**src/rtl/priority_encoder_pkg.sv**
```systemverilog
// Shared widths and index type for the 8-to-3 priority encoder.
package priority_encoder_pkg;

    localparam int IN_W  = 8;
    localparam int OUT_W = 3;

    typedef logic [OUT_W-1:0] idx_t;

endpackage

```
**src/rtl/priority_encoder_8x3_if.sv**
```systemverilog
// Request/result bundle between a requester (master) and the encoder (slave).
interface priority_encoder_8x3_if
    import priority_encoder_pkg::*;
();

    logic [IN_W-1:0] I;
    idx_t            F;
    logic            valid;

    modport master (output I, input  F, input  valid);
    modport slave  (input  I, output F, output valid);

endinterface

```
**src/rtl/priority_encoder_8x3_core.sv**
```systemverilog
// Combinational top-down priority scan: index of the highest set request bit.
module priority_encoder_8x3_core
    import priority_encoder_pkg::*;
(
    input  logic [IN_W-1:0] I,
    output idx_t            F,
    output logic            valid
);

    // NOTE: every output gets a default before the scan so no path can infer a latch.
    always_comb begin
        F     = '0;
        valid = 1'b0;
        // Once a hit is recorded, lower bits are masked by !valid, so X/Z below
        // the leading one never reaches F or valid.
        for (int k = IN_W - 1; k >= 0; k--) begin
            if (!valid && I[k]) begin
                F     = idx_t'(k);
                valid = 1'b1;
            end
        end
    end

endmodule

```
**src/rtl/priority_encoder_8x3.sv**
```systemverilog
// Top: priority core plus an optional one-cycle output register selected by OUT_REG.
module priority_encoder_8x3
    import priority_encoder_pkg::*;
#(
    parameter bit OUT_REG = 1'b1
)(
    input  logic                   clk,
    input  logic                   rst_n,
    priority_encoder_8x3_if.slave  bus
);

    idx_t w_f;
    logic w_valid;

    priority_encoder_8x3_core u_core (
        .I     (bus.I),
        .F     (w_f),
        .valid (w_valid)
    );

    generate
        if (OUT_REG) begin : g_reg
            idx_t r_f;
            logic r_valid;

            // NOTE: sequential state uses non-blocking assignments so all flops update together.
            always_ff @(posedge clk or negedge rst_n) begin
                if (!rst_n) begin
                    r_f     <= '0;
                    r_valid <= 1'b0;
                end else begin
                    r_f     <= w_f;
                    r_valid <= w_valid;
                end
            end

            assign bus.F     = r_f;
            assign bus.valid = r_valid;
        end else begin : g_comb
            assign bus.F     = w_f;
            assign bus.valid = w_valid;
        end
    endgenerate

endmodule

```
**src/flat_wrapper.sv**
```systemverilog
// flat-port wrapper written by rule: the top's interface ports become plain ports
module priority_encoder_8x3_flat import priority_encoder_pkg::*;
#(
    parameter bit OUT_REG = 1'b1
)
  (clk, rst_n, bus_I, bus_F, bus_valid);
  priority_encoder_8x3_if bus_i ();
  input  logic clk;
  input  logic rst_n;
  input wire logic [$bits(bus_i.I)-1:0] bus_I;
  output wire logic [$bits(bus_i.F)-1:0] bus_F;
  output wire logic [$bits(bus_i.valid)-1:0] bus_valid;
  assign bus_i.I = bus_I;
  assign bus_F = bus_i.F;
  assign bus_valid = bus_i.valid;
  priority_encoder_8x3 #(.OUT_REG(OUT_REG)) u_core (.clk(clk), .rst_n(rst_n), .bus(bus_i));
endmodule
```
**config.mk**
```make
export PLATFORM = asap7
export DESIGN_NAME = priority_encoder_8x3_flat
export DESIGN_NICKNAME = d
export VERILOG_FILES = /design/src/rtl/priority_encoder_pkg.sv /design/src/rtl/priority_encoder_8x3_if.sv /design/src/rtl/priority_encoder_8x3_core.sv /design/src/rtl/priority_encoder_8x3.sv /design/src/flat_wrapper.sv
export SDC_FILE = /design/constraint.sdc
export NUM_CORES = 1
export LEC_CHECK = 0
export BUFFER_PORTS_ARGS = -buffer_cell BUFx2_ASAP7_75t_R
export CORE_AREA = 1 1 5.1 5.3
export CORNER = TC
export CTS_BUF_LIST = BUFx4_ASAP7_75t_R BUFx8_ASAP7_75t_R BUFx16f_ASAP7_75t_R
export DETAILED_ROUTE_END_ITERATION = 10
export DIE_AREA = 0 0 6.1 6.3
export GPL_TIMING_DRIVEN = 1
export PLACE_DENSITY = 0.38
export SETUP_SLACK_MARGIN = 30.0
export SLEW_MARGIN = 0
export SYNTH_ARGS = -nofsm -noshare
export SYNTH_HDL_FRONTEND = slang
export SYNTH_SLANG_ARGS = --single-unit
```
**constraint.sdc**
```tcl
# times in ps, capacitances in fF
create_clock -name clk -period 130 [get_ports clk]
set_clock_uncertainty 20 [all_clocks]
set_input_delay 13 -clock clk [delete_from_list [all_inputs] [get_ports clk]]
set_output_delay 13 -clock clk [all_outputs]
set_load 0.5 [all_outputs]
```
---- Word-level counts from Yosys, hierarchy flattened ----
Index checks and enable logic that the tools add are counted.
W data, S select, Z words.
word-level totals
  flip-flop bits (word level) ............. 4
  input bits .............................. 10
  output and inout port bits .............. 4
  word-level logic and storage cells ...... 32
cells by class
  multiplexer cells ....................... 16
  reductions and logical operators ........ 14
operators with widths
  operator             number
  $mux W3              8
  $mux W1              8
  $logic_and A1 B1 Y1  7
  $logic_not A1 Y1     7

---- Depth between registers and ports, before layout ----
Gate-level depths: netlist of the first run.
  word-level depth ........................ 22
  depth in mapped cells ................... 3
  gate-level depth less buffers ........... 3

---- By module ----
Synthesis of the first run repeated with hierarchy kept, for this count alone.
second synthesis, totals
  cell total of the unflattened synthesis .. 19
  area, all modules ....................... 2.726 um2
modules (own cells, without submodules)
  module                     instances  cells each  area an instance (um2)  seq. area each (um2)
  priority_encoder_8x3       1          9           1.852                   1.516
  priority_encoder_8x3_core  1          10          0.875                   0.000

---- Worst setup path after synthesis of the first run ----
OpenSTA, ideal clock, no wires.
  kind .................................... input port to flip-flop
  from .................................... in bus_I[4]
  to ...................................... reg u_core.g_reg.r_valid, in the netlist u_core.bus.valid
  setup time .............................. 8.2 ps
  arrival ................................. 105.2 ps
  data required time ...................... 101.8 ps
  slack ................................... -3.5 ps
  cell stages on the path ................. 2
  buffers on the path ..................... 0
  cell sequence ........................... OR4x2 > OR5x1
on the way
  word-level cells in the longest chain between the ends .. 14
RTL lines
  element                  RTL line                         text
  start: declaration       flat_wrapper.sv:10               input wire logic [$bits(bus_i.I)-1:0] bus_I;
  $logic_and A1 B1 Y1 (*)  priority_encoder_8x3_core.sv:17  if (!valid && I[k]) begin
  $mux W1 (*)              priority_encoder_8x3_core.sv:17
  $logic_not A1 Y1         priority_encoder_8x3_core.sv:17
  $logic_and A1 B1 Y1      priority_encoder_8x3_core.sv:17
  $mux W1 (*)              priority_encoder_8x3_core.sv:17
  $logic_not A1 Y1         priority_encoder_8x3_core.sv:17
  $logic_and A1 B1 Y1      priority_encoder_8x3_core.sv:17
  $mux W1 (*)              priority_encoder_8x3_core.sv:17
  $logic_not A1 Y1         priority_encoder_8x3_core.sv:17
  $logic_and A1 B1 Y1      priority_encoder_8x3_core.sv:17
  $mux W1 (*)              priority_encoder_8x3_core.sv:17
  $logic_not A1 Y1         priority_encoder_8x3_core.sv:17
  $logic_and A1 B1 Y1      priority_encoder_8x3_core.sv:17
  $mux W1 (*)              priority_encoder_8x3_core.sv:17
  net u_core.u_core.valid  priority_encoder_8x3_core.sv:7   output logic valid
  end signal: assignment   priority_encoder_8x3.sv:33       r_valid <= w_valid;
  end: declaration         priority_encoder_8x3.sv:24       logic r_valid;
Mark *: on every way through the listed nets, which the timed path passes. The rest lies on a longest branch.

---- Worst setup path in the final report of the first run ----
  from .................................... reg u_core.g_reg.r_f[1], in the netlist u_core.bus.F[1]
  to ...................................... out bus_F[1]
RTL lines
  element                   RTL line                    text
  start: declaration        priority_encoder_8x3.sv:23  idx_t r_f;
  start signal: assignment  priority_encoder_8x3.sv:32  r_f <= w_f;
  end: declaration          flat_wrapper.sv:11          output wire logic [$bits(bus_i.F)-1:0] bus_F;
No word-level cell between the ends.

==> qor.yml, run 1 <==
run_status:
  status: "finished with violations"
  violations: "hold timing, setup timing"
clocking:
  htree_levels: 1
  cts_made_buffers: 3
  cts_tree: "built"
  clk_pin_slew_ps: 10
  cts_sinks: 4
  ctsHoldBuffers: 11
  clockBufferDepth: 2
  cts.root.buffer_cell: "BUFx4"
timing:
  worst_slack_ps: -28.6
  final_max_slew_viol_count: 0
  fmax_mhz: 6310
  final_hold_viol_count: 1
  post-route-min-period_ps: 159
  setup_tns_ps: -112
  setup_viol: 4
  relSlewSlack: 0.936
  rsz0062_at_grt: "yes"
  holdWs_ps: -4.71
  period_share: 1.22
  worst_pin_slew_ps: 20.5
critical_path:
  critPathLaunchType: "register"
  required_ps: 97
  cp_max_fo: 1
  critical_path_arrival_ps: 126
  criticalPathCategory: "reg -> out"
  end_kind: "output port"
routing:
  drtPass1Iterations: 3
  ant_nets: 0
  wl_per_cell_um: 0.847
  initialDrtViolationCount: 7
  avgViaCountPerCell: 3.38
  drcViolationCount: 0
  wirelength_um: 72
  num_vias: 287
global_route:
  grt_max_degree: 5
  grt_pass1_vias: 305
  grt_pass1_wl_um: 113
  grt_overflow: 0
  grt_usage: 0.0262
layout:
  area_growth_pct: 166
  mostFrequentLayoutCells: "BUFx2 (15), BUFx3 (10), INVx1 (7), DFFASRHQNx1 (4), TIEHIx1 (4)"
  final_common_cell: "BUFx2"
  fin_nets: 67
  diodes: 0
  utilization: 0.423
  drive_gt1_frac: 0.636
logic_synthesis:
  yosys.area.top_type_share: 0.581
  syn_area_per_cell_sq_um: 0.137
  seq_area_frac_synth: 0.581
  synth_area_leaders: "DFFASRHQNx1 (58%), INVx1 (12%), AO221x1 (5.6%), OR4x2 (4.5%), OR5x1 (4.5%)"
  netlist-cell-type-count: 10
  ys_ff_latch: 4
  postSynthCellCount: 19
  synthesis.area_sq_um: 2.61
  synth_warnings: 1
  yosysTopAreaCell: "DFFASRHQNx1"
floorplan:
  rows: 15
  start_util: 0.159
  num_io_pins: 14
  fp.dieW_um: 6.10
  dieArea_sq_um: 38.4
  core_sq_um: 16.4
  die_h_um: 6.30
place:
  io_buffers: 13
  gp_congestion: 0.474
  hpwl_um: 56.5
worst_hold_path:
  hold_path.startpoint: "bus_I[5]"
  min_path_type: "in -> reg"
  hold_path_depth: 4
  hold_end: "u_core.bus.F[0]"
pwr:
  ir_drop_mv: 3.79
  powerDensity_nw_per_um2: 16800
  p_leak_nw: 5.97
flow_run:
  cap_violations: 0
## registers in the layout (all words and copies together) (netlist names)
register / flops
u_core.bus.F: 3
u_core.bus.valid: 1
## synthesized netlist by cell type
cell	number
OR3x1	1
AO21x1	1
DFFASRHQNx1	4
NOR2x1	1
OA21x2	1
INVx1	7
OR5x1	1
OR4x2	1
AO221x1	1
TIEHIx1	1
## critical path, stage by stage (launching register included)
cell         delay (ps)
DFFASRHQNx1          54
INVx1                12
BUFx3                16
## where the power goes
group / switching (mW) / internal (mW) / total, mW
registers: 0.000369 / 0.0330 / 0.0333
clock network: 0.0136 / 0.0409 / 0.0544
logic: 0.00850 / 0.0205 / 0.0290
## cells by family after synthesis
| kind of cell | after synthesis | share of synthesized area |
|---|---|---|
| AO/OA/AOI/OAI | 3 | 0.128 |
| buffers and inverters | 7 | 0.117 |
| flip-flops | 4 | 0.581 |
| other | 1 | 0.0168 |
| AND/OR/NAND/NOR | 4 | 0.156 |
## area by class of cell
| cell class | count | area (sq um) |
|---|---|---|
| clock buffers | 3 | 0.306 |
| fillers | 103 | 9.46 |
| inverters | 7 | 0.306 |
| multi-input cells | 7 | 0.744 |
| flip-flops and latches | 4 | 1.52 |
| well taps | 30 | 0.875 |
| tie cells | 4 | 0.175 |
| repair buffers | 30 | 3.02 |
## worst max path at each step
stage                                from         endpoint  slack, ps  cells after the start
after floorplan                  bus_I[4]  u_core.bus.F[0]         -3                      3
after global placement           bus_I[4]  u_core.bus.F[0]        -26                      4
after detailed placement         bus_I[4]  u_core.bus.F[0]        -25                      4
after CTS                 u_core.bus.F[1]         bus_F[1]        -30                      2
after global routing      u_core.bus.F[1]         bus_F[1]        -34                      2
final                     u_core.bus.F[1]         bus_F[1]        -29                      2
## routing by layer
| layer | wire [um] | track usage | vias to the layer above |
|---|---|---|---|
| M7 | 0 | 0 | - |
| M6 | 0 | 0 | 0 |
| M5 | 3 | 0.0294 | 0 |
| M4 | 14 | 0.0229 | 3 |
| M3 | 38 | 0.0513 | 20 |
| M2 | 15 | 0.0267 | 136 |
| M1 | - | - | 128 |
## per-stage QoR
stage | cell area [sq um] | setup slack [ps] | power (mW) | instances
6_report | 6.94 | -28.6 | 0.117 | 85
2_1_floorplan | 2.74 | -2.63 | 0.0385 | 22
5_1_grt | 6.94 | -33.7 | 0.121 | 85
3_3_place_gp | 5.00 | -25.6 | 0.0499 | 70
4_1_cts | 6.47 | -30.3 | 0.114 | 84
3_5_place_dp | 5.00 | -25.3 | 0.0502 | 70
## repair_timing
action / in CTS / in global routing
setup buffers: 0 / 1
endpoints found under the setup margin: 6 / 6
gates resized for setup: 13 / 7
endpoints found under the hold margin: 8 / 1
pin swaps: 2 / 2
Note: power is estimated with default switching activity, not from simulation.
==> run 2: changes to the inputs <==
- TNS_END_PERCENT: unset -> 10
==> qor.yml, run 2 (synthesized netlist as in run 1, its figures left out) <==
clocking:
  cts_sinks: 4  # unchanged
  cts_made_buffers: 3  # unchanged
  clk_pin_slew_ps: 10  # about the same
  htree_levels: 1  # unchanged
  cts.root.buffer_cell: "BUFx4"
  clockBufferDepth: 2  # unchanged
  cts_tree: "built"
layout:
  mostFrequentLayoutCells: "BUFx2 (16), BUFx3 (9), INVx1 (7), DFFASRHQNx1 (4), TIEHIx1 (4)"
  diodes: 0  # unchanged
  largest_reg_flops: 3  # unchanged
  drive_gt1_frac: 0.636  # unchanged
  area_growth_pct: 165
  fin_nets: 67  # unchanged
  final_common_cell: "BUFx2"
  instances_no_fill: 85  # unchanged
routing:
  wirelength_um: 75  # +4.2%
  m2_length_um: 16  # +6.7%
  initialDrtViolationCount: 6  # -1
  num_vias: 285  # -0.70%
  ant_nets: 0  # unchanged
  wl_m3_um: 41  # +7.9%
  drcViolationCount: 0  # unchanged
  route.m4.wl_um: 13  # -7.1%
  drtPass1Iterations: 2  # -1
  wl_per_cell_um: 0.882  # +4.2%
  avgViaCountPerCell: 3.35  # -0.70%
global_route:
  grt_overflow: 0  # unchanged
  grt_usage: 0.0266  # +0.000385
  grt_pass1_vias: 309  # +1.3%
  grt_max_degree: 5  # unchanged
  grt_pass1_wl_um: 116  # +2.7%
flow_run:
  cap_violations: 0  # unchanged
floorplan:
  rows: 15  # unchanged
  num_io_pins: 14  # unchanged
  core_sq_um: 16.4  # unchanged
  start_util: 0.159  # unchanged
  fp.dieW_um: 6.10  # unchanged
  dieArea_sq_um: 38.4  # unchanged
  die_h_um: 6.30  # unchanged
pwr:
  powerDensity_nw_per_um2: 16900  # +0.52%
  ir_drop_mv: 3.77  # -0.66%
  total_power_mw: 0.117  # +0.31%
  p_leak_nw: 5.85  # -2.0%
timing:
  rsz0062_at_grt: "yes"
  fmax_mhz: 6300  # about the same
  period_share: 1.22  # about the same
  setup_tns_ps: -113  # -0.502 ps
  post-route-min-period_ps: 159  # +0.141 ps
  worst_pin_slew_ps: 20.5  # +0.0176 ps
  worst_slack_ps: -28.7  # -0.141 ps
  final_max_slew_viol_count: 0  # unchanged
  relSlewSlack: 0.936  # about the same
  holdWs_ps: -3.95  # +0.768 ps
  setup_viol: 4  # unchanged
  final_hold_viol_count: 2  # +1
critical_path:
  criticalPathCategory: "reg -> out"
  critical_path_arrival_ps: 126  # about the same
  cp_max_fo: 1  # unchanged
  required_ps: 97  # about the same
  end_kind: "output port"
  critical_path.max_stage_delay_ps: 54  # about the same
  crit_slowest_cell: "DFFASRHQNx1"
  crit_chain: "INVx1 -> BUFx3"
  cp_top_family: "flip-flops"
  critPathLaunchType: "register"
  critPathBufInv: 2  # unchanged
run_status:
  status: "finished with violations"
  violations: "hold timing, setup timing"
place:
  hpwl_um: 56.5  # unchanged
  dp_slack_ps: -25.3  # unchanged
  io_buffers: 13  # unchanged
  dp_cells: 70  # unchanged
  gp_congestion: 0.474  # unchanged
worst_hold_path:
  min_path_type: "in -> reg"
-- run 2: cell types whose count changed in the layout (fill, tap and decap cells not counted) --
cell / before / now
BUFx2: 15 / 16
BUFx3: 10 / 9
-- run 2: what timing repair did --
action | 4_1_cts | 5_1_grt
endpoints found under the hold margin | 8 | 3
setup buffers | 0 | 0
pin swaps | 2 | 3
setup endpoints to repair | 6 | 6
gates resized for setup | 12 | 6
gates cloned | 0 | 0
hold buffers | 11 | 1
-- run 2: per-layer routing --
layer | GRT usage | vias to the layer above | share of wire
M1 | - | 128 | -
M2 | 0.0278 | 136 | 0.21
M3 | 0.0529 | 16 | 0.55
M4 | 0.0218 | 3 | 0.17
M5 | 0.0294 | 2 | 0.040
M6 | 0 | 0 | 0
M7 | 0 | - | 0
-- run 2: cell type report --
type                       instances  area [sq um]
multi-input combinational          7         0.744
sequential                         4          1.52
fill                             103          9.48
inverter                           7         0.306
timing repair buffer              30          3.00
tie                                4         0.175
clock buffer                       3         0.306
tap                               30         0.875
-- run 2: path summary, 6_finish.rpt --
kind                            startpoint              end  slack, ps  cells after the start
setup / recovery           u_core.bus.F[1]         bus_F[1]        -29                      2
hold / removal                    bus_I[5]  u_core.bus.F[0]         -4                      4
max in group asynchronous            rst_n  u_core.bus.F[2]         72                      5
min in group asynchronous            rst_n  u_core.bus.F[1]          3                      5
-- run 2: metrics by stage --
stage | cell area [sq um] | util | hold WS [ps]
floorplan | 2.74 | - | -28.2
global placement | 5.00 | 0.305 | -12.1
detailed placement | 5.00 | 0.305 | -11.9
CTS | 6.44 | 0.393 | -5.03
global route | 6.93 | 0.422 | -2.62
finish | 6.93 | 0.422 | -3.95
-- run 2: report_power, final --
group	total (mW)	internal [mW]	switching, mW	leakage, nW
Clock	0.0547	0.0409	0.0138	0.358
Sequential	0.0333	0.0330	0.000369	0.800
Combinational	0.0292	0.0206	0.00853	4.69
==> run 3: changes to the inputs <==
- PLACE_DENSITY: 0.38 -> unset
==> qor.yml, run 3 (synthesized netlist as in run 1, its figures left out) <==
clocking:
  clk_pin_slew_ps: 10  # about the same
  htree_levels: 1  # unchanged
  cts_tree: "built"
  clockBufferDepth: 2  # unchanged
  cts.root.buffer_cell: "BUFx4"
  cts_setup_buffers: 0  # unchanged
  cts_made_buffers: 3  # unchanged
  cts_sinks: 4  # unchanged
  ctsHoldBuffers: 12  # +1
floorplan:
  fp.dieW_um: 6.10  # unchanged
  num_io_pins: 14  # unchanged
  dieArea_sq_um: 38.4  # unchanged
  rows: 15  # unchanged
  start_util: 0.159  # unchanged
  die_h_um: 6.30  # unchanged
  core_sq_um: 16.4  # unchanged
timing:
  rsz0062_at_grt: "yes"
  relSlewSlack: 0.936  # about the same
  holdWs_ps: -5.57  # -1.62 ps
  worst_slack_ps: -28.5  # +0.269 ps
  setup_viol: 5  # +1
  fmax_mhz: 6310  # +0.17%
  worst_pin_slew_ps: 20.5  # -0.0400 ps
  period_share: 1.22  # -0.00207
  final_max_slew_viol_count: 0  # unchanged
  post-route-min-period_ps: 158  # -0.269 ps
  final_hold_viol_count: 1  # -1
place:
  hpwl_um: 52.9  # -6.4%
  dpl_cell_area_sq_um: 4.91  # -1.7%
  io_buffers: 13  # unchanged
  gp_congestion: 0.457  # -3.5%
run_status:
  status: "finished with violations"
  violations: "hold timing, setup timing"
critical_path:
  cp_max_fo: 1  # unchanged
  required_ps: 97  # about the same
  end_kind: "output port"
  criticalPathCategory: "reg -> out"
  critical_path_arrival_ps: 125  # about the same
  critPathLaunchType: "register"
layout:
  fin_nets: 66  # -1.5%
  drive_gt1_frac: 0.630  # -0.00673
  diodes: 0  # unchanged
  mostFrequentLayoutCells: "BUFx2 (17), BUFx3 (9), INVx1 (7), DFFASRHQNx1 (4), TIEHIx1 (4)"
  final_area_sq_um: 6.50  # -6.1%
  area_growth_pct: 149
  largest_reg_flops: 3  # unchanged
  final_common_cell: "BUFx2"
routing:
  drcViolationCount: 0  # unchanged
  wl_per_cell_um: 0.762  # -14%
  num_vias: 293  # +2.8%
  ant_nets: 0  # unchanged
  wirelength_um: 64  # -15%
  avgViaCountPerCell: 3.49  # +4.0%
  drtPass1Iterations: 3  # +1
  initialDrtViolationCount: 3  # -3
global_route:
  grt_usage: 0.0268  # +0.000193
  grt_pass1_vias: 336  # +8.7%
  grt_pass1_wl_um: 122  # +5.2%
  grt_max_degree: 5  # unchanged
  grt_overflow: 0  # unchanged
pwr:
  power.switching_mw: 0.0223  # -1.8%
  p_leak_nw: 5.25  # -10%
  comb_power_share: 0.221  # -0.028
  powerDensity_nw_per_um2: 17400  # +2.9%
  p_sw_frac: 0.197  # +0.00325
  clkPwrFrac: 0.484  # +0.017
  p_int_mw: 0.0909  # -3.8%
  ir_drop_mv: 4.13  # +9.5%
  seqPwrFrac: 0.295  # +0.010
flow_run:
  cap_violations: 0  # unchanged
worst_hold_path:
  min_path_type: "in -> reg"
run 3: cell types whose count changed in the layout (fill, tap and decap cells not counted), sizes merged:
cell,previous run,this run
BUF,33,32
run 3: final timing paths:
check | from | end | depth (start not counted)
max in group asynchronous | rst_n | u_core.bus.F[0] | 5
hold / removal | bus_I[5] | u_core.bus.F[2] | 3
setup / recovery | u_core.bus.F[2] | bus_F[2] | 2
min in group asynchronous | rst_n | u_core.bus.valid | 5
run 3: power by group through the flow:
stage	registers, mW	clock network [mW]	logic (mW)
final	0.0333	0.0548	0.0250
after global routing	0.0334	0.0587	0.0265
after CTS	0.0334	0.0553	0.0247
after detailed placement	0.0339	0	0.0159
after global placement	0.0339	0	0.0159
after floorplan	0.0339	0	0.00458
run 3: cell type report:
class	instances	area, sq um
well taps	30	0.875
repair buffers	29	2.58
inverters	7	0.306
tie cells	4	0.175
clock buffers	3	0.306
fillers	83	9.90
flip-flops and latches	4	1.52
multi-input cells	7	0.744
run 3: metal layers:
layer,vias to the layer above,GRT usage,wire (um)
M1,126,-,-
M2,140,0.0370,17
M3,18,0.0513,32
M4,9,0.0229,8
M5,0,0.0218,6
M6,0,0,0
M7,-,0,0
run 3: stage by stage:
step	total power, mW	instances	worst slack (ps)	utilization	TNS (ps)
2_1_floorplan	0.0385	22	-2.63	-	-2.63
3_3_place_gp	0.0497	69	-23.6	0.300	-43.5
3_5_place_dp	0.0498	69	-25.1	0.300	-46.3
4_1_cts	0.113	84	-29.0	0.392	-121
5_1_grt	0.119	84	-34.0	0.396	-138
6_report	0.113	84	-28.5	0.396	-115
run 3: what timing repair did:
item	in CTS	in global routing
resized for setup	12	2
endpoints found under the hold margin	8	1
setup endpoints to repair	5	6
pin swaps	2	1
run 3: critical path: stages, from the launching register on:
cell and delay (ps):
DFFASRHQNx1 54, INVx1 11, BUFx3 16
